### src/rtl/mac_pkg.sv
// Shared types and constants for the MAC ADC capture block.
// Feature macro ADC_THERM_BUBBLE_FIX_EN is consumed by therm2bin, not here.
package mac_pkg;

  typedef enum logic [3:0] {
    ST_IDLE    = 4'd0,
    ST_REQ     = 4'd1,
    ST_SETTLE  = 4'd2,
    ST_STROBE  = 4'd3,
    ST_WAIT    = 4'd4,
    ST_CAPTURE = 4'd5,
    ST_WR0     = 4'd6,
    ST_WR1     = 4'd7,
    ST_DONE    = 4'd8
  } state_t;

  localparam logic [1:0] STROBE_NONE = 2'b00;
  localparam logic [1:0] STROBE_LO   = 2'b01;
  localparam logic [1:0] STROBE_HI   = 2'b10;

  localparam logic [4:0] MAX_VECTORS = 5'd16;

  // Four 8-bit column fields per 32-bit output word, column 0 in the low byte.
  localparam int FIELD_W         = 8;
  localparam int FIELDS_PER_WORD = 4;

  function automatic logic [4:0] clamp_vectors(input logic [4:0] n);
    if ((n == 5'd0) || (n > MAX_VECTORS)) begin
      clamp_vectors = MAX_VECTORS;
    end else begin
      clamp_vectors = n;
    end
  endfunction

endpackage

### src/rtl/therm2bin.sv
// 3-comparator thermometer code to 2-bit value converter.
// ADC_THERM_BUBBLE_FIX_EN selects bubble-tolerant decoding with an invalid-code flag.
module therm2bin (
  input  logic [2:0] code,
  output logic [1:0] value,
  output logic       invalid
);

`ifdef ADC_THERM_BUBBLE_FIX_EN
  // Bubbled codes are resolved to the highest set comparator.
  always_comb begin
    value   = 2'd0;
    invalid = 1'b0;
    case (code)
      3'b000:  begin value = 2'd0; invalid = 1'b0; end
      3'b001:  begin value = 2'd1; invalid = 1'b0; end
      3'b011:  begin value = 2'd2; invalid = 1'b0; end
      3'b111:  begin value = 2'd3; invalid = 1'b0; end
      3'b010:  begin value = 2'd2; invalid = 1'b1; end
      3'b100:  begin value = 2'd3; invalid = 1'b1; end
      3'b101:  begin value = 2'd3; invalid = 1'b1; end
      3'b110:  begin value = 2'd3; invalid = 1'b1; end
      default: begin value = 2'd0; invalid = 1'b0; end
    endcase
  end
`else
  // Plain popcount; code validity is not tracked.
  always_comb begin
    value   = {1'b0, code[0]} + {1'b0, code[1]} + {1'b0, code[2]};
    invalid = 1'b0;
  end
`endif

endmodule

### src/rtl/mac_adc_capture.sv
// MAC job sequencer: wordline request, settle, ADC strobe, capture, per-column accumulate, 2-word writeback.
// Optional macro ADC_THERM_BUBBLE_FIX_EN enables bubble-tolerant decoding and therm_err.
module mac_adc_capture
  import mac_pkg::*;
#(
  parameter int SETTLE_CYCLES = 2,
  parameter int ADC_LATENCY   = 1,
  parameter int NUM_COLS      = 8,
  parameter int ACC_W         = 8
) (
  input  logic        clk,
  input  logic        rst,
  input  logic        start,
  input  logic        abort,
  input  logic [4:0]  num_vectors,
  input  logic        col_half,
  input  logic [5:0]  ob_base_addr,
  output logic        vec_req,
  input  logic        vec_ack,
  input  logic [15:0] ADC_OUT0,
  input  logic [15:0] ADC_OUT1,
  input  logic [15:0] ADC_OUT2,
  output logic [1:0]  clk_en_adc,
  output logic        ob_wr_en,
  output logic [5:0]  ob_addr,
  output logic [31:0] ob_data,
  output logic        busy,
  output logic        done,
  output logic        therm_err
);

  localparam int CNT_W = 8;

  state_t             state_r, state_nxt;
  logic [CNT_W-1:0]   cnt_r, cnt_nxt;
  logic [4:0]         rem_r, rem_nxt;
  logic               half_r, half_nxt;
  logic [5:0]         base_r, base_nxt;
  logic               err_r, err_nxt;
  logic [ACC_W-1:0]   acc_r [NUM_COLS];
  logic [ACC_W-1:0]   acc_nxt [NUM_COLS];
  logic [1:0]         val_s [NUM_COLS];
  logic [NUM_COLS-1:0] inv_s;

  logic               vec_req_nxt, wr_en_nxt, busy_nxt, done_nxt;
  logic [1:0]         clk_en_nxt;
  logic [5:0]         addr_nxt;
  logic [31:0]        data_nxt;

  for (genvar c = 0; c < NUM_COLS; c++) begin : g_col
    logic [2:0] code_s;
    assign code_s = half_r ? {ADC_OUT2[c+NUM_COLS], ADC_OUT1[c+NUM_COLS], ADC_OUT0[c+NUM_COLS]}
                           : {ADC_OUT2[c], ADC_OUT1[c], ADC_OUT0[c]};
    therm2bin u_therm2bin (.code(code_s), .value(val_s[c]), .invalid(inv_s[c]));
  end

  // Next-state, datapath and job-field update.
  always_comb begin
    state_nxt = state_r;
    cnt_nxt   = cnt_r;
    rem_nxt   = rem_r;
    half_nxt  = half_r;
    base_nxt  = base_r;
    err_nxt   = err_r;
    for (int c = 0; c < NUM_COLS; c++) acc_nxt[c] = acc_r[c];

    case (state_r)
      ST_IDLE: begin
        if (start) begin
          state_nxt = ST_REQ;
          half_nxt  = col_half;
          base_nxt  = ob_base_addr;
          rem_nxt   = clamp_vectors(num_vectors);
          err_nxt   = 1'b0;
          for (int c = 0; c < NUM_COLS; c++) acc_nxt[c] = {ACC_W{1'b0}};
        end else begin
          state_nxt = ST_IDLE;
        end
      end
      ST_REQ: begin
        if (abort) begin
          state_nxt = ST_IDLE;
        end else if (vec_ack) begin
          state_nxt = ST_SETTLE;
          cnt_nxt   = CNT_W'(SETTLE_CYCLES);
        end else begin
          state_nxt = ST_REQ;
        end
      end
      ST_SETTLE: begin
        if (abort) begin
          state_nxt = ST_IDLE;
        end else if (cnt_r <= {{(CNT_W-1){1'b0}}, 1'b1}) begin
          state_nxt = ST_STROBE;
        end else begin
          cnt_nxt = cnt_r - {{(CNT_W-1){1'b0}}, 1'b1};
        end
      end
      ST_STROBE: begin
        if (abort) begin
          state_nxt = ST_IDLE;
        end else begin
          state_nxt = ST_WAIT;
          cnt_nxt   = CNT_W'(ADC_LATENCY);
        end
      end
      ST_WAIT: begin
        if (abort) begin
          state_nxt = ST_IDLE;
        end else if (cnt_r <= {{(CNT_W-1){1'b0}}, 1'b1}) begin
          state_nxt = ST_CAPTURE;
        end else begin
          cnt_nxt = cnt_r - {{(CNT_W-1){1'b0}}, 1'b1};
        end
      end
      ST_CAPTURE: begin
        if (abort) begin
          state_nxt = ST_IDLE;
        end else begin
          for (int c = 0; c < NUM_COLS; c++) acc_nxt[c] = acc_r[c] + ACC_W'(val_s[c]);
          err_nxt   = err_r | (|inv_s);
          rem_nxt   = rem_r - 5'd1;
          state_nxt = (rem_r == 5'd1) ? ST_WR0 : ST_REQ;
        end
      end
      // Writeback is not abortable so the buffer never holds half a result.
      ST_WR0:  state_nxt = ST_WR1;
      ST_WR1:  state_nxt = ST_DONE;
      ST_DONE: state_nxt = ST_IDLE;
      default: state_nxt = ST_IDLE;
    endcase
  end

  // Output decode from the upcoming state so every output leaves a flop.
  always_comb begin
    vec_req_nxt = (state_nxt == ST_REQ);
    busy_nxt    = (state_nxt != ST_IDLE);
    done_nxt    = (state_nxt == ST_DONE);
    wr_en_nxt   = (state_nxt == ST_WR0) || (state_nxt == ST_WR1);
    clk_en_nxt  = STROBE_NONE;
    addr_nxt    = 6'd0;
    data_nxt    = 32'd0;
    if (state_nxt == ST_STROBE) begin
      clk_en_nxt = half_nxt ? STROBE_HI : STROBE_LO;
    end else begin
      clk_en_nxt = STROBE_NONE;
    end
    if (state_nxt == ST_WR0) begin
      addr_nxt = base_nxt;
      for (int f = 0; f < FIELDS_PER_WORD; f++)
        data_nxt[f*FIELD_W +: FIELD_W] = FIELD_W'(acc_nxt[f]);
    end else if (state_nxt == ST_WR1) begin
      addr_nxt = base_nxt + 6'd1;
      for (int f = 0; f < FIELDS_PER_WORD; f++)
        data_nxt[f*FIELD_W +: FIELD_W] = FIELD_W'(acc_nxt[f+FIELDS_PER_WORD]);
    end else begin
      addr_nxt = 6'd0;
      data_nxt = 32'd0;
    end
  end

  // State, job context and registered outputs.
  always_ff @(posedge clk or negedge rst) begin
    if (!rst) begin
      state_r    <= ST_IDLE;
      cnt_r      <= {CNT_W{1'b0}};
      rem_r      <= 5'd0;
      half_r     <= 1'b0;
      base_r     <= 6'd0;
      err_r      <= 1'b0;
      for (int c = 0; c < NUM_COLS; c++) acc_r[c] <= {ACC_W{1'b0}};
      vec_req    <= 1'b0;
      clk_en_adc <= 2'b00;
      ob_wr_en   <= 1'b0;
      ob_addr    <= 6'd0;
      ob_data    <= 32'd0;
      busy       <= 1'b0;
      done       <= 1'b0;
    end else begin
      state_r    <= state_nxt;
      cnt_r      <= cnt_nxt;
      rem_r      <= rem_nxt;
      half_r     <= half_nxt;
      base_r     <= base_nxt;
      err_r      <= err_nxt;
      for (int c = 0; c < NUM_COLS; c++) acc_r[c] <= acc_nxt[c];
      vec_req    <= vec_req_nxt;
      clk_en_adc <= clk_en_nxt;
      ob_wr_en   <= wr_en_nxt;
      ob_addr    <= addr_nxt;
      ob_data    <= data_nxt;
      busy       <= busy_nxt;
      done       <= done_nxt;
    end
  end

  assign therm_err = err_r;

endmodule
### config.mk
export PLATFORM = ihp-sg13g2
export DESIGN_NAME = mac_adc_capture
export DESIGN_NICKNAME = d
export VERILOG_FILES = /design/src/rtl/mac_pkg.sv /design/src/rtl/therm2bin.sv /design/src/rtl/mac_adc_capture.sv
export SDC_FILE = /design/constraint.sdc
export NUM_CORES = 1
export LEC_CHECK = 0
export BUFFER_PORTS_ARGS = -buffer_cell sg13g2_buf_4
export CAP_MARGIN = 40
export CORE_MARGIN = 17
export CORE_UTILIZATION = 45
export CTS_CLUSTER_SIZE = 8
export DETAILED_ROUTE_END_ITERATION = 7
export GPL_TIMING_DRIVEN = 0
export PLACE_DENSITY = 0.68
export SYNTH_ARGS = -nofsm -noshare
export SYNTH_HDL_FRONTEND = slang
export SYNTH_SLANG_ARGS = --single-unit
export TNS_END_PERCENT = 30
### constraint.sdc
create_clock -name clk -period 1.4 [get_ports clk]
set_input_delay 0.07 -clock clk [delete_from_list [all_inputs] [get_ports clk]]
set_output_delay 0.07 -clock clk [all_outputs]
set_load 0.02 [all_outputs]
# Yosys cells after proc, flatten, opt, wreduce, memory -nomap -nowiden
# Cells that the tools add are included.
# word_totals
register_bits,132
elab_cells,121
in_bits,65
# classes
n_reduce_logical,10
n_addsub,27
mux,42
eq_ne,20
magnitude_cmp,2
# ops
cell,count
2-to-1 mux 64 bit,2
one-hot mux 64 bit (2 select lines),1
adder 8 x 2 -> 8 bit,8
2-to-1 mux 32 bit,2
2-to-1 mux 8 bit,5
2-to-1 mux 3 bit,11
one-hot mux 4 bit (8 select lines),1
equality test 4 x 3 -> 1 bit (second input constant),6
2-to-1 mux 6 bit,4
one-hot mux 8 bit (3 select lines),1
adder 1 x 1 -> 2 bit,8
adder 2 x 1 -> 2 bit,8
2-to-1 mux 4 bit,4
2-to-1 mux 5 bit,3
!= test 2 bit (second input constant),7
equality test 4 x 2 -> 1 bit (second input constant),3
one-hot mux 5 bit (2 select lines),1
equality test 4 x 1 -> 1 bit (second input constant),2
less-or-equal comparator 8 x 1 -> 1 bit (second input constant),1
2-to-1 mux 2 bit,4
subtractor 8 x 1 -> 8 bit (second input constant),1
adder 6 x 1 -> 6 bit (second input constant),1
AND reduction 6 bit,1
equality test 5 x 1 -> 1 bit (second input constant),1
other kinds (12),15

# Depth between registers and ports, before layout
# Gate-level depths: netlist of the first run.
# logic_depth
word_depth,8
ltp_mapped,11
ltp_nobuf,7

# Modules after synthesis
# From an unflattened synthesis of the first run, not the netlist that was laid out.
# hier_totals
hier_cells,785
hier_area_um2,13039.8
# by_module_without_submodules
mod,area_each_um2,n_inst,cells_each
mac_adc_capture,12502.8,1,729
therm2bin,67.1,8,7

# Worst setup path after synthesis of the first run
# Ideal clock, no wire load.
# synth_timing
path_type,flip-flop to flip-flop
from,"reg, netlist name done"
to,reg ob_data[7]
setup_ns,0.128
required_ns,1.272
synth_period_minus_slack_ns,1.474
stages_incl_launch_ff,9
slack_ns,-0.074
n_path_buf,2
arrival_ns,1.346
path_cell_list,dfrbpq_1 > buf_8 > nand2b_2 > nor4_2 > buf_8 > and4_2 > nand4_1 > xor2_1 > o21ai_1
# synth_lines
item,line,rtl
to (signal assigned),mac_adc_capture.sv:191,ob_data <= data_nxt;
to (decl),mac_adc_capture.sv:26,"output logic [31:0] ob_data,"

# Final worst setup path of the first run
# layout_timing
from,reg state_r[1]
to,reg ob_data[10]
# layout_between
elab_chain_cells,6
# layout_rtl
item,line,rtl
from (decl),mac_adc_capture.sv:34,"state_t state_r, state_nxt;"
from (signal assigned),mac_adc_capture.sv:180,state_r <= state_nxt;
"2-to-1 mux 4 bit, on equally long branches","mac_adc_capture.sv:110, mac_adc_capture.sv:93",
"2-to-1 mux 4 bit, on equally long branches","mac_adc_capture.sv:108, mac_adc_capture.sv:91",
one-hot mux 4 bit (8 select lines),mac_adc_capture.sv:67,case (state_r)
equality test 4 x 3 -> 1 bit,mac_adc_capture.sv:152,end else if (state_nxt == ST_WR1) begin
2-to-1 mux 32 bit,mac_adc_capture.sv:152,
2-to-1 mux 32 bit *,mac_adc_capture.sv:148,if (state_nxt == ST_WR0) begin
net data_nxt[10],mac_adc_capture.sv:48,logic [31:0] data_nxt;
# Mark *: on every way through the listed nets, which the timed path passes. The rest lies on a longest branch.
# A chain may end at the register's enable or synchronous reset.

==> flow_metrics.env, run 1 <==
export IMPL_fin_crit_ps=1580
export IMPL_layout_nets=1259
export IMPL_area_delta_synth_final_pct=42.4
export IMPL_violations="max-fanout violations, negative setup slack"
export IMPL_path_buf_inv=8
export IMPL_grt_pass1_vias=7268
export IMPL_p_leak_nw=816
export IMPL_synthFlopType="dfrbpq_1"
export IMPL_crit_top_cell="buf_16"
export IMPL_synth_fp_nets=936
export IMPL_totalPowerFinal_mw=14.1
export IMPL_std_cell_rows=45
export IMPL_numCtsBuffers=49
export IMPL_crit_path_max_fanout=7
export IMPL_p_per_area_mw_per_mm2=719
export IMPL_core_mm2=0.0297
export IMPL_status="finished with violations"
export IMPL_gr_total_overflow=0
export IMPL_arrival_ps=1800
export IMPL_cpMaxStageDelayCell="nor4_2"
export IMPL_rsz0062_at_grt="yes"
export IMPL_place_inst=1031
export IMPL_die_y_um=209
export IMPL_dp_hpwl_um=22500
export IMPL_setup_viol=76
export IMPL_drv_fanout=1
export IMPL_worstMarginPinSlew_ps=263
export IMPL_endpoint_kind="register"
export IMPL_slew_headroom_pct=89.5
export IMPL_clock_sinks=131
export IMPL_cts_tree="built"
export IMPL_cp_cell_sequence="buf_8, buf_16, nor4_2, buf_8, buf_16, buf_16, buf_16, buf_16, buf_16, nand3_1, mux2_1, o21ai_1"
export IMPL_startpoint_type="register"
export IMPL_ir_drop_v=0.0218
export IMPL_synth_cell_types=34
export IMPL_ys_ff_latch=131
export IMPL_die_x_um=209
export IMPL_wl_metal3_um=13900
export IMPL_grt_first_pass_wirelength_um=49900
export IMPL_grtUsageTotal_pct=9.79
export IMPL_crit_type="register to register"
export IMPL_die_area_mm2=0.0437
export IMPL_worst_clock_skew_ps=6.34
export IMPL_final_instance_count_excl_fill=1196
export IMPL_portBuffers=107
export IMPL_cts_buffer_depth=3
export IMPL_maxSlewViolCount=0
export IMPL_antenna_found_initial=0
export IMPL_initial_core_util_pct=46.4
export IMPL_ys_warn_count=1
export IMPL_nWellTaps=0
export IMPL_crit_path_max_incr_delay_ps=210
export IMPL_dr_pass1_iters=4
export IMPL_finalWeightedCongestion=0.538
export IMPL_wl_metal2_um=17800
export IMPL_cts_root_buf="buf_8"
export IMPL_vias=7275
export IMPL_drc=0
export IMPL_metal4_length_um=1320
export IMPL_clk_pin_slew_ps=20
export IMPL_wl_per_cell_um=27.6
export IMPL_drive_gt1_share_pct=27.4
export IMPL_drv_cap=0
export IMPL_antenna_cells=0
export IMPL_preCtsSetupSlack_ps=-1120
export IMPL_mostFrequentLayoutCell="dfrbpq_1"
export IMPL_fin_crit_sh_pct=113
export IMPL_required_ps=1620
export IMPL_clk_latency_ps=370
export IMPL_hp_class="input port to register"
export IMPL_postRouteAntennaNets=0
export IMPL_cp_top_family="buffers and inverters"
export IMPL_ys_seq_area_share_pct=46.5
export IMPL_grt_max_degree=17
export IMPL_h_tree_depth=5
export IMPL_drt_total_wl_um=33000
export IMPL_avgSynthCellArea_um2=15.8
export IMPL_mostFrequentLayoutCells="dfrbpq_1, buf_4, buf_1"
export IMPL_fin_ws_ps=-182
export IMPL_hold_viol=0
export IMPL_clock_fmax_ghz=0.632
export IMPL_synth_area_mm2=0.0138
export IMPL_synth_cells=871
export IMPL_drtIter0Drc=437
export IMPL_vias_per_cell=6.08
export IMPL_io_pins=110
==> cells in the mapped netlist (7+ instances only) <==
library cell / count / area, um^2
a22oi_1: 17 / 184
a21oi_1: 37 / 336
o21ai_1: 109 / 989
nor3_1: 29 / 263
nor2b_1: 16 / 145
a21o_1: 14 / 178
mux2_1: 53 / 962
and2_1: 32 / 290
xor2_1: 17 / 247
nand2_1: 82 / 595
buf_2: 18 / 163
nand4_1: 13 / 142
dfrbpq_1: 131 / 6420
inv_1: 47 / 256
nor2_1: 66 / 479
xnor2_1: 54 / 784
nand2b_1: 16 / 145
nand3_1: 42 / 381
and3_1: 7 / 88.9
buf_1: 35 / 254
==> worst min-delay path: stages <==
cell     delay [ps]
buf_4            60
a21oi_1          80
nor4_1           40
or2_1           110
==> logic make-up (layout without fill, tap and decap cells) <==
group | count (synthesis) | in the layout | synth area share (%)
AND/OR/NAND/NOR | 327 | 327 | 20.5
flip-flops | 131 | 131 | 46.5
AO/OA/AOI/OAI | 177 | 177 | 12.2
other | 1 | 1 | 0.0526
XOR/XNOR | 71 | 71 | 7.47
multiplexers | 53 | 53 | 6.97
buffers and inverters | 111 | 436 | 6.31
==> flip-flops by register name, indices dropped and copies added, names as in the netlist, 2 cells and up <==
| name | cells |
|---|---|
| ob_addr | 6 |
| cnt_r | 8 |
| rem_r | 5 |
| state_r | 3 |
| base_r | 6 |
| clk_en_adc | 2 |
| acc_r | 64 |
| ob_data | 32 |
==> where the power goes <==
group	switching, mW	internal [mW]	total [mW]
Clock	1.38	3.40	4.78
Combinational	1.77	1.82	3.59
Sequential	0.148	5.61	5.75
==> repair_timing <==
item,CTS,global route
endpoints found under the setup margin,125,106
gates cloned,0,0
setup buffers,65,47
hold buffers,11,1
endpoints found under the hold margin,13,1
pin swaps,63,62
resized for setup,156,71
==> worst paths after layout <==
| check | start | end | slack (ps) | cells after the start |
|---|---|---|---|---|
| max in group asynchronous | rst | base_r[0] | 640 | 5 |
| min | vec_ack | state_r[1] | 30 | 4 |
| min reg2reg | cnt_r[7] | cnt_r[7] | 280 | 1 |
| max | state_r[1] | ob_data[10] | -180 | 12 |
| max reg2reg | state_r[1] | ob_data[10] | -180 | 12 |
| min in group asynchronous | rst | ob_data[21] | 200 | 3 |
==> per-stage QoR <==
| step | area (um^2) | util (%) | hold slack, ps | TNS [ps] |
|---|---|---|---|---|
| finish | 19700 | 66.1 | 33.2 | -6550 |
| global route | 19700 | 66.1 | 17.3 | -13070 |
| CTS | 18900 | 63.7 | 5.00 | -2900 |
| detailed placement | 15800 | 53.0 | 275 | -75170 |
| global placement | 15400 | 51.7 | 270 | -17360 |
| floorplan | 13800 | - | 167 | -308 |
==> area by class of cell <==
type	instances	area [um^2]
fillers	1406	10100
repair buffers	279	3780
clock buffers	50	1510
multi-input cells	628	6790
clock inverters	3	16.3
flip-flops and latches	131	6420
inverters	48	279
plain buffers	56	846
tie cells	1	7.26
==> routing by layer <==
metal	track usage, %	up-vias	share of wire (%)
Metal4	0.512	5	4.0
Metal2	25.1	3360	54
Metal1	-	3711	-
Metal3	14.8	199	42
Metal5	0	-	0.039
Power figures use the tool's default switching activity.
==> run 2, diff against run 1 <==
--- a/config.mk
+++ b/config.mk
@@ -5,14 +5,16 @@
 export SDC_FILE = /design/constraint.sdc
 export NUM_CORES = 1
 export LEC_CHECK = 0
+export ABC_AREA = 1
 export BUFFER_PORTS_ARGS = -buffer_cell sg13g2_buf_4
 export CAP_MARGIN = 40
 export CORE_MARGIN = 17
 export CORE_UTILIZATION = 45
 export CTS_CLUSTER_SIZE = 8
 export DETAILED_ROUTE_END_ITERATION = 7
+export GPL_ROUTABILITY_DRIVEN = 0
 export GPL_TIMING_DRIVEN = 0
-export PLACE_DENSITY = 0.68
+export PLACE_DENSITY = 0.69
 export SYNTH_ARGS = -nofsm -noshare
 export SYNTH_HDL_FRONTEND = slang
 export SYNTH_SLANG_ARGS = --single-unit
==> run 2 against run 1 <==
Effect of this change: die area shrank 8.0%; maximum frequency is 12% lower; sequential share of layout area grew 1.8 points; via count decreased by 3.6%; final cell count grew 2.5%; critical path depth rose by 7; register-to-register slack worse by 220 ps; the flow still finishes with violations (max-fanout violations, negative setup slack).
==> flow_metrics.env, run 2 <==
export IMPL_status="finished with violations"
export IMPL_violations="max-fanout violations, negative setup slack"
export IMPL_largest_reg_flops=64
export IMPL_drv_cap=0
export IMPL_power_frac_comb_pct=27.6
export IMPL_largest_register="acc_r"
export IMPL_cts_buffer_depth=3
export IMPL_clock_fmax_ghz=0.555
export IMPL_die_area_mm2=0.0402
export IMPL_drt_total_wl_um=31200
export IMPL_preCtsSetupSlack_ps=-868
export IMPL_synthFlopType="dfrbpq_1"
export IMPL_synth_area_mm2=0.0125
export IMPL_dr_pass1_iters=5
export IMPL_holdPathStages=4
export IMPL_portBuffers=108
export IMPL_worst_clock_skew_ps=4.33
export IMPL_gr_total_overflow=0
export IMPL_utilization_pct=69.1
export IMPL_yosysMostFrequentCell="nand2_1"
export IMPL_mostFrequentLayoutCells="buf_1, nand2_1, dfrbpq_1"
export IMPL_initial_core_util_pct=46.2
export IMPL_busiest_layer="Metal2"
export IMPL_worstMarginPinSlew_ps=286
export IMPL_nWellTaps=0
export IMPL_vias=7016
export IMPL_crit_type="register to register"
export IMPL_maxSlewViolCount=0
export IMPL_clk_latency_ps=370
export IMPL_antenna_cells=0
export IMPL_postRouteAntennaNets=0
export IMPL_worstReg2RegStart="half_r"
export IMPL_totalPowerFinal_mw=14.5
export IMPL_area_delta_synth_final_pct=49.4
export IMPL_drtIter0Drc=398
export IMPL_synth_fp_nets=907
export IMPL_ys_warn_count=1
export IMPL_die_x_um=201
export IMPL_fin_ws_ps=-401
export IMPL_cts_tree="built"
export IMPL_grt_use_metal2_pct=25.5
export IMPL_use_metal3_pct=16.4
export IMPL_fin_crit_sh_pct=129
export IMPL_h_tree_depth=5
export IMPL_min_to="base_r[2]"
export IMPL_synth_top_cell_by_area="dfrbpq_1"
export IMPL_grtUsageTotal_pct=10.3
export IMPL_hp_class="input port to register"
export IMPL_layout_nets=1289
export IMPL_startpoint_type="register"
export IMPL_switching_share_pct=24.5
export IMPL_grt_max_degree=17
export IMPL_grtUsagemetal4_pct=0.410
export IMPL_crit_path_max_incr_delay_ps=200
export IMPL_synth_cell_types=34
export IMPL_ys_seq_area_share_pct=51.4
export IMPL_std_cell_rows=43
export IMPL_vias_per_cell=5.72
export IMPL_cts_root_buf="buf_8"
export IMPL_synth_area_leaders="dfrbpq_1, nand2_1, o21ai_1"
export IMPL_grt_first_pass_wirelength_um=47200
export IMPL_clkPwrFrac_pct=33.0
export IMPL_synth_cells=842
export IMPL_grt_pass1_vias=7022
export IMPL_drive_gt1_share_pct=32.8
export IMPL_cp_cell_sequence="buf_16, inv_8, buf_16, buf_16, nand2_2, nand3_1, buf_2, nand3_1, nand2_2, nor2b_2, nand2_2, nand2_2, nand3_1, buf_4, nor3_2, buf_1, a21oi_2, nand2_2, nand2_2"
export IMPL_ys_ff_latch=131
export IMPL_required_ps=1650
export IMPL_clock_sinks=131
export IMPL_crit_start="half_r"
export IMPL_avgSynthCellArea_um2=14.8
export IMPL_crit_top_cell="nand2_2"
export IMPL_mostFrequentLayoutCell="buf_1"
export IMPL_p_seq_share_pct=39.4
export IMPL_die_y_um=201
export IMPL_clk_pin_slew_ps=20
export IMPL_r2r_cells=19
export IMPL_p_per_area_mw_per_mm2=777
export IMPL_arrival_ps=2050
export IMPL_power_internal_mw=11.0
export IMPL_drc=0
export IMPL_r2r_slack_ps=-400
export IMPL_crit_path_max_fanout=4
export IMPL_holdCritStartpoint="ob_base_addr[2]"
export IMPL_p_sw_mw=3.55
export IMPL_timing_rr_end="ob_data[5]"
export IMPL_wl_per_cell_um=25.4
export IMPL_hold_viol=0
export IMPL_synth_top_cell_area_share_pct=51.4
export IMPL_io_pins=110
export IMPL_synth_common_cells="nand2_1, dfrbpq_1, inv_1"
export IMPL_fin_crit_ps=1800
export IMPL_rsz0062_at_grt="yes"
export IMPL_slew_headroom_pct=88.6
export IMPL_setup_viol=100
export IMPL_dp_hpwl_um=20800
export IMPL_numCtsBuffers=49
export IMPL_endpoint_kind="register"
export IMPL_cpMaxStageDelayCell="dfrbpq_2"
export IMPL_core_mm2=0.0270
export IMPL_drv_fanout=1
export IMPL_antenna_found_initial=0
export IMPL_ir_drop_v=0.0168
export IMPL_top_regs="acc_r (64), ob_data (32), cnt_r (8)"
export IMPL_p_leak_nw=703
## run 2: cell types whose count changed in the layout (fill, tap and decap cells not counted), sizes merged, moves of 35 or more
cell,change
mux2,-48
xnor2,-38
nand2,+129
o21ai,-35
inv,+48
## run 2: metrics by stage
step | cells | setup TNS (ps) | hold WS, ps | cell area [um^2]
5_1_grt | 1226 | -34420 | 44.8 | 18700
3_5_place_dp | 996 | -61000 | 297 | 14500
6_report | 1226 | -22770 | 37.7 | 18700
4_1_cts | 1212 | -18280 | 9.48 | 18200
2_1_floorplan | 842 | -503 | 167 | 12600
3_3_place_gp | 950 | -20810 | 292 | 14100
## run 2: logic make-up (layout without fill, tap and decap cells)
family	after synthesis	count (layout)	synth area share (%)
AND/OR/NAND/NOR	419	419	27.7
flip-flops	131	131	51.4
other	1	1	0.0581
XOR/XNOR	21	21	2.44
AO/OA/AOI/OAI	144	144	11.2
buffers and inverters	121	505	6.44
multiplexers	5	5	0.727
## run 2: critical path: cells and delay by family, from the launching register on
kind                   cells  cell delay (ps)
and+or+nand+nor           11              840
AOI/OAI and AO/OA          1               50
DFF                        1              200
buffers and inverters      7              610
## run 2: repair_timing
| item | in CTS | in global routing |
|---|---|---|
| endpoints found under the setup margin | 120 | 122 |
| pin swaps | 88 | 72 |
| hold buffers | 12 | 0 |
| setup buffers | 160 | 35 |
| hold endpoints to repair | 18 | 0 |
| gates resized for setup | 171 | 74 |
## run 2: metal layers
layer / vias to the layer above / wire length [um]
Metal4: 0 / 1420
Metal3: 224 / 13700
Metal2: 3209 / 16100
Metal1: 3583 / -
Metal5: - / 0
## run 2: worst max path at each step
stage,to,slack (ps),cells after the start
floorplan,ob_data[7],-60,12
detailed placement,ob_data[29],-870,14
CTS,ob_data[23],-340,16
global placement,ob_data[7],-360,12
global route,ob_data[4],-550,20
finish,ob_data[5],-400,19
## run 2: area by class of cell
type                       count  area (um^2)
clock buffer                  50         1510
multi-input combinational    589         5730
inverter                      96          608
clock inverter                 3         16.3
tie                            1         7.26
buffer                        25          463
fill                        1207         8340
sequential                   131         6430
timing repair buffer         331         3890
## run 2: power groups by stage
stage	Clock (mW)	Combinational (mW)	Sequential, mW
after floorplan	0	1.80	5.73
after global placement	0	2.42	5.73
after detailed placement	0	2.57	5.73
after CTS	4.80	3.65	5.69
after global routing	4.99	4.37	5.73
final	4.78	4.00	5.72
==> run 3, diff against run 2 <==
--- a/config.mk
+++ b/config.mk
@@ -8,13 +8,13 @@
 export ABC_AREA = 1
 export BUFFER_PORTS_ARGS = -buffer_cell sg13g2_buf_4
 export CAP_MARGIN = 40
+export CORE_ASPECT_RATIO = 2
 export CORE_MARGIN = 17
-export CORE_UTILIZATION = 45
+export CORE_UTILIZATION = 40
 export CTS_CLUSTER_SIZE = 8
 export DETAILED_ROUTE_END_ITERATION = 7
 export GPL_ROUTABILITY_DRIVEN = 0
 export GPL_TIMING_DRIVEN = 0
-export PLACE_DENSITY = 0.69
 export SYNTH_ARGS = -nofsm -noshare
 export SYNTH_HDL_FRONTEND = slang
 export SYNTH_SLANG_ARGS = --single-unit
==> run 3 against run 2 <==
Effect of this change: the flow still finishes with violations (max-fanout violations, negative setup slack); clock skew grew 4.8 ps; worst setup slack gained 72 ps; core utilization shrank 7.9 points; sequential share of layout area shrank 0.10 points; count of clock-buffer cells in the layout shrank 1; hold slack lost 5.4 ps; global-route usage shrank 0.99 points; final cell count shrank 0.90%; largest cell class unchanged; highest routed layer unchanged.
==> flow_metrics.env, run 3 (synthesis results as in run 2) <==
export IMPL_drv_cap=0
export IMPL_antenna_cells=0
export IMPL_status="finished with violations"
export IMPL_gr_total_overflow=0
export IMPL_holdPathStages=4
export IMPL_mostFrequentLayoutCell="buf_1"
export IMPL_clock_sinks=131
export IMPL_drc=0
export IMPL_layout_nets=1279
export IMPL_std_cell_rows=65
export IMPL_cpMaxStageDelayCell="nor3_2"
export IMPL_cts_root_buf="buf_8"
export IMPL_top_regs="acc_r (64), ob_data (32), cnt_r (8)"
export IMPL_initial_core_util_pct=40.9
export IMPL_utilization_pct=61.2
export IMPL_fin_crit_ps=1730
export IMPL_worstMarginPinSlew_ps=256
export IMPL_core_mm2=0.0305
export IMPL_arrival_ps=1980
export IMPL_worst_clock_skew_ps=9.14
export IMPL_largest_reg_flops=64
export IMPL_h_tree_depth=5
export IMPL_setup_viol=98
export IMPL_regArea_mm2=0.00642
export IMPL_grtUsageTotal_pct=9.33
export IMPL_grt_first_pass_wirelength_um=47500
export IMPL_crit_path_max_fanout=8
export IMPL_clk_pin_slew_ps=30
export IMPL_worstReg2RegStart="half_r"
export IMPL_clock_fmax_ghz=0.578
export IMPL_dp_hpwl_um=21200
export IMPL_holdCritStartpoint="vec_ack"
export IMPL_setup_tns_ps=-18210
export IMPL_wl_per_cell_um=25.8
export IMPL_p_leak_nw=905
export IMPL_io_pins=110
export IMPL_place_inst=996
export IMPL_r2r_cells=14
export IMPL_drive_gt1_share_pct=32.3
export IMPL_multi_input_area_mm2=0.00568
export IMPL_cp_cell_sequence="buf_16, buf_16, buf_16, o21ai_1, a21oi_2, xnor2_1, nand2_2, nand2_2, nand3_1, nor3_2, buf_2, a21oi_2, nand2_2, nand2_2"
export IMPL_postRouteAntennaNets=0
export IMPL_rsz0062_at_grt="yes"
export IMPL_fill_cells=1581
export IMPL_drt_total_wl_um=31400
export IMPL_slew_headroom_pct=89.8
export IMPL_mostFrequentLayoutCells="buf_1, nand2_1, dfrbpq_1"
export IMPL_crit_type="register to register"
export IMPL_maxSlewViolCount=0
export IMPL_clk_latency_ps=370
export IMPL_violations="max-fanout violations, negative setup slack"
export IMPL_nWellTaps=0
export IMPL_vias=7066
export IMPL_fin_ws_ps=-329
export IMPL_cts_buffer_depth=3
export IMPL_crit_path_max_incr_delay_ps=200
export IMPL_hp_class="input port to register"
export IMPL_preCtsSetupSlack_ps=-969
export IMPL_portBuffers=108
export IMPL_crit_top_cell="nand2_2"
export IMPL_timing_rr_end="ob_data[22]"
export IMPL_die_y_um=284
export IMPL_dr_pass1_iters=5
export IMPL_cts_tree="built"
export IMPL_antenna_found_initial=0
export IMPL_endpoint_kind="register"
export IMPL_vias_per_cell=5.82
export IMPL_fin_crit_sh_pct=123
export IMPL_die_x_um=159
export IMPL_ir_drop_v=0.0256
export IMPL_area_delta_synth_final_pct=49.8
export IMPL_drv_fanout=1
export IMPL_drtIter0Drc=456
export IMPL_numCtsBuffers=49
export IMPL_p_per_area_mw_per_mm2=771
export IMPL_startpoint_type="register"
export IMPL_largest_register="acc_r"
export IMPL_required_ps=1650
export IMPL_die_area_mm2=0.0451
export IMPL_hold_viol=0
export IMPL_grt_max_degree=17
export IMPL_grt_pass1_vias=7005
export IMPL_r2r_slack_ps=-330
export IMPL_min_to="state_r[1]"
export IMPL_final_instance_count_excl_fill=1215
export IMPL_hold_slack_ps=32.3
run 3: changes by cell type in the layout (fill, tap and decap cells not counted), moves of 4 or more:
| cell | before | now |
|---|---|---|
| buf_2 | 25 | 31 |
| inv_1 | 76 | 80 |
| buf_1 | 169 | 149 |
| nor2_2 | 31 | 24 |
| inv_2 | 17 | 13 |
| nor2_1 | 28 | 35 |
| buf_16 | 26 | 31 |
run 3: routing by layer:
metal | part of all wire (%) | routed length, um | global-route usage, % | vias up
Metal5 | 0 | 0 | 0 | -
Metal4 | 5.6 | 1750 | 0.461 | 0
Metal3 | 38 | 12000 | 12.4 | 230
Metal2 | 56 | 17600 | 26.3 | 3284
Metal1 | - | - | - | 3552
run 3: worst max path at each step:
stage	start	to	cells past startpoint
2_1_floorplan	half_r	ob_data[7]	12
3_3_place_gp	done	vec_req	12
3_5_place_dp	state_r[2]	ob_data[29]	14
4_1_cts	half_r	ob_data[22]	14
5_1_grt	half_r	ob_data[14]	14
6_report	half_r	ob_data[22]	14
run 3: per-stage QoR:
stage | instance area, um^2 | total power, mW
6_report | 18700 | 14.4
5_1_grt | 18700 | 15.0
4_1_cts | 18100 | 14.1
3_5_place_dp | 14500 | 8.32
3_3_place_gp | 14100 | 8.17
2_1_floorplan | 12600 | 7.53
run 3: where the power goes:
group	internal [mW]	switching (mW)	total [mW]
sequential	5.57	0.129	5.70
clock	3.39	1.42	4.81
combinational	1.91	2.00	3.91
total	10.9	3.55	14.4
run 3: layout make-up:
class	instances	area share (%)
plain buffers	25	3.12
clock buffers	49	8.05
clock inverters	3	0.0874
inverters	96	3.26
multi-input cells	589	30.4
flip-flops and latches	131	34.4
tie cells	1	0.0388
repair buffers	321	20.7
run 3: repair_timing:
item | 4_1_cts | 5_1_grt
pin swaps | 78 | 81
hold endpoints to repair | 20 | 0
hold buffers | 13 | 0
setup buffers | 179 | 50
endpoints found under the setup margin | 122 | 119
resized for setup | 157 | 97
run 3: critical path, delay by kind of cell, from the launching register on:
kind | cells | cell delay (ps)
flip-flops | 1 | 190
AND/OR/NAND/NOR | 6 | 550
AO/OA/AOI/OAI | 3 | 370
XOR/XNOR | 1 | 130
buffers and inverters | 4 | 370
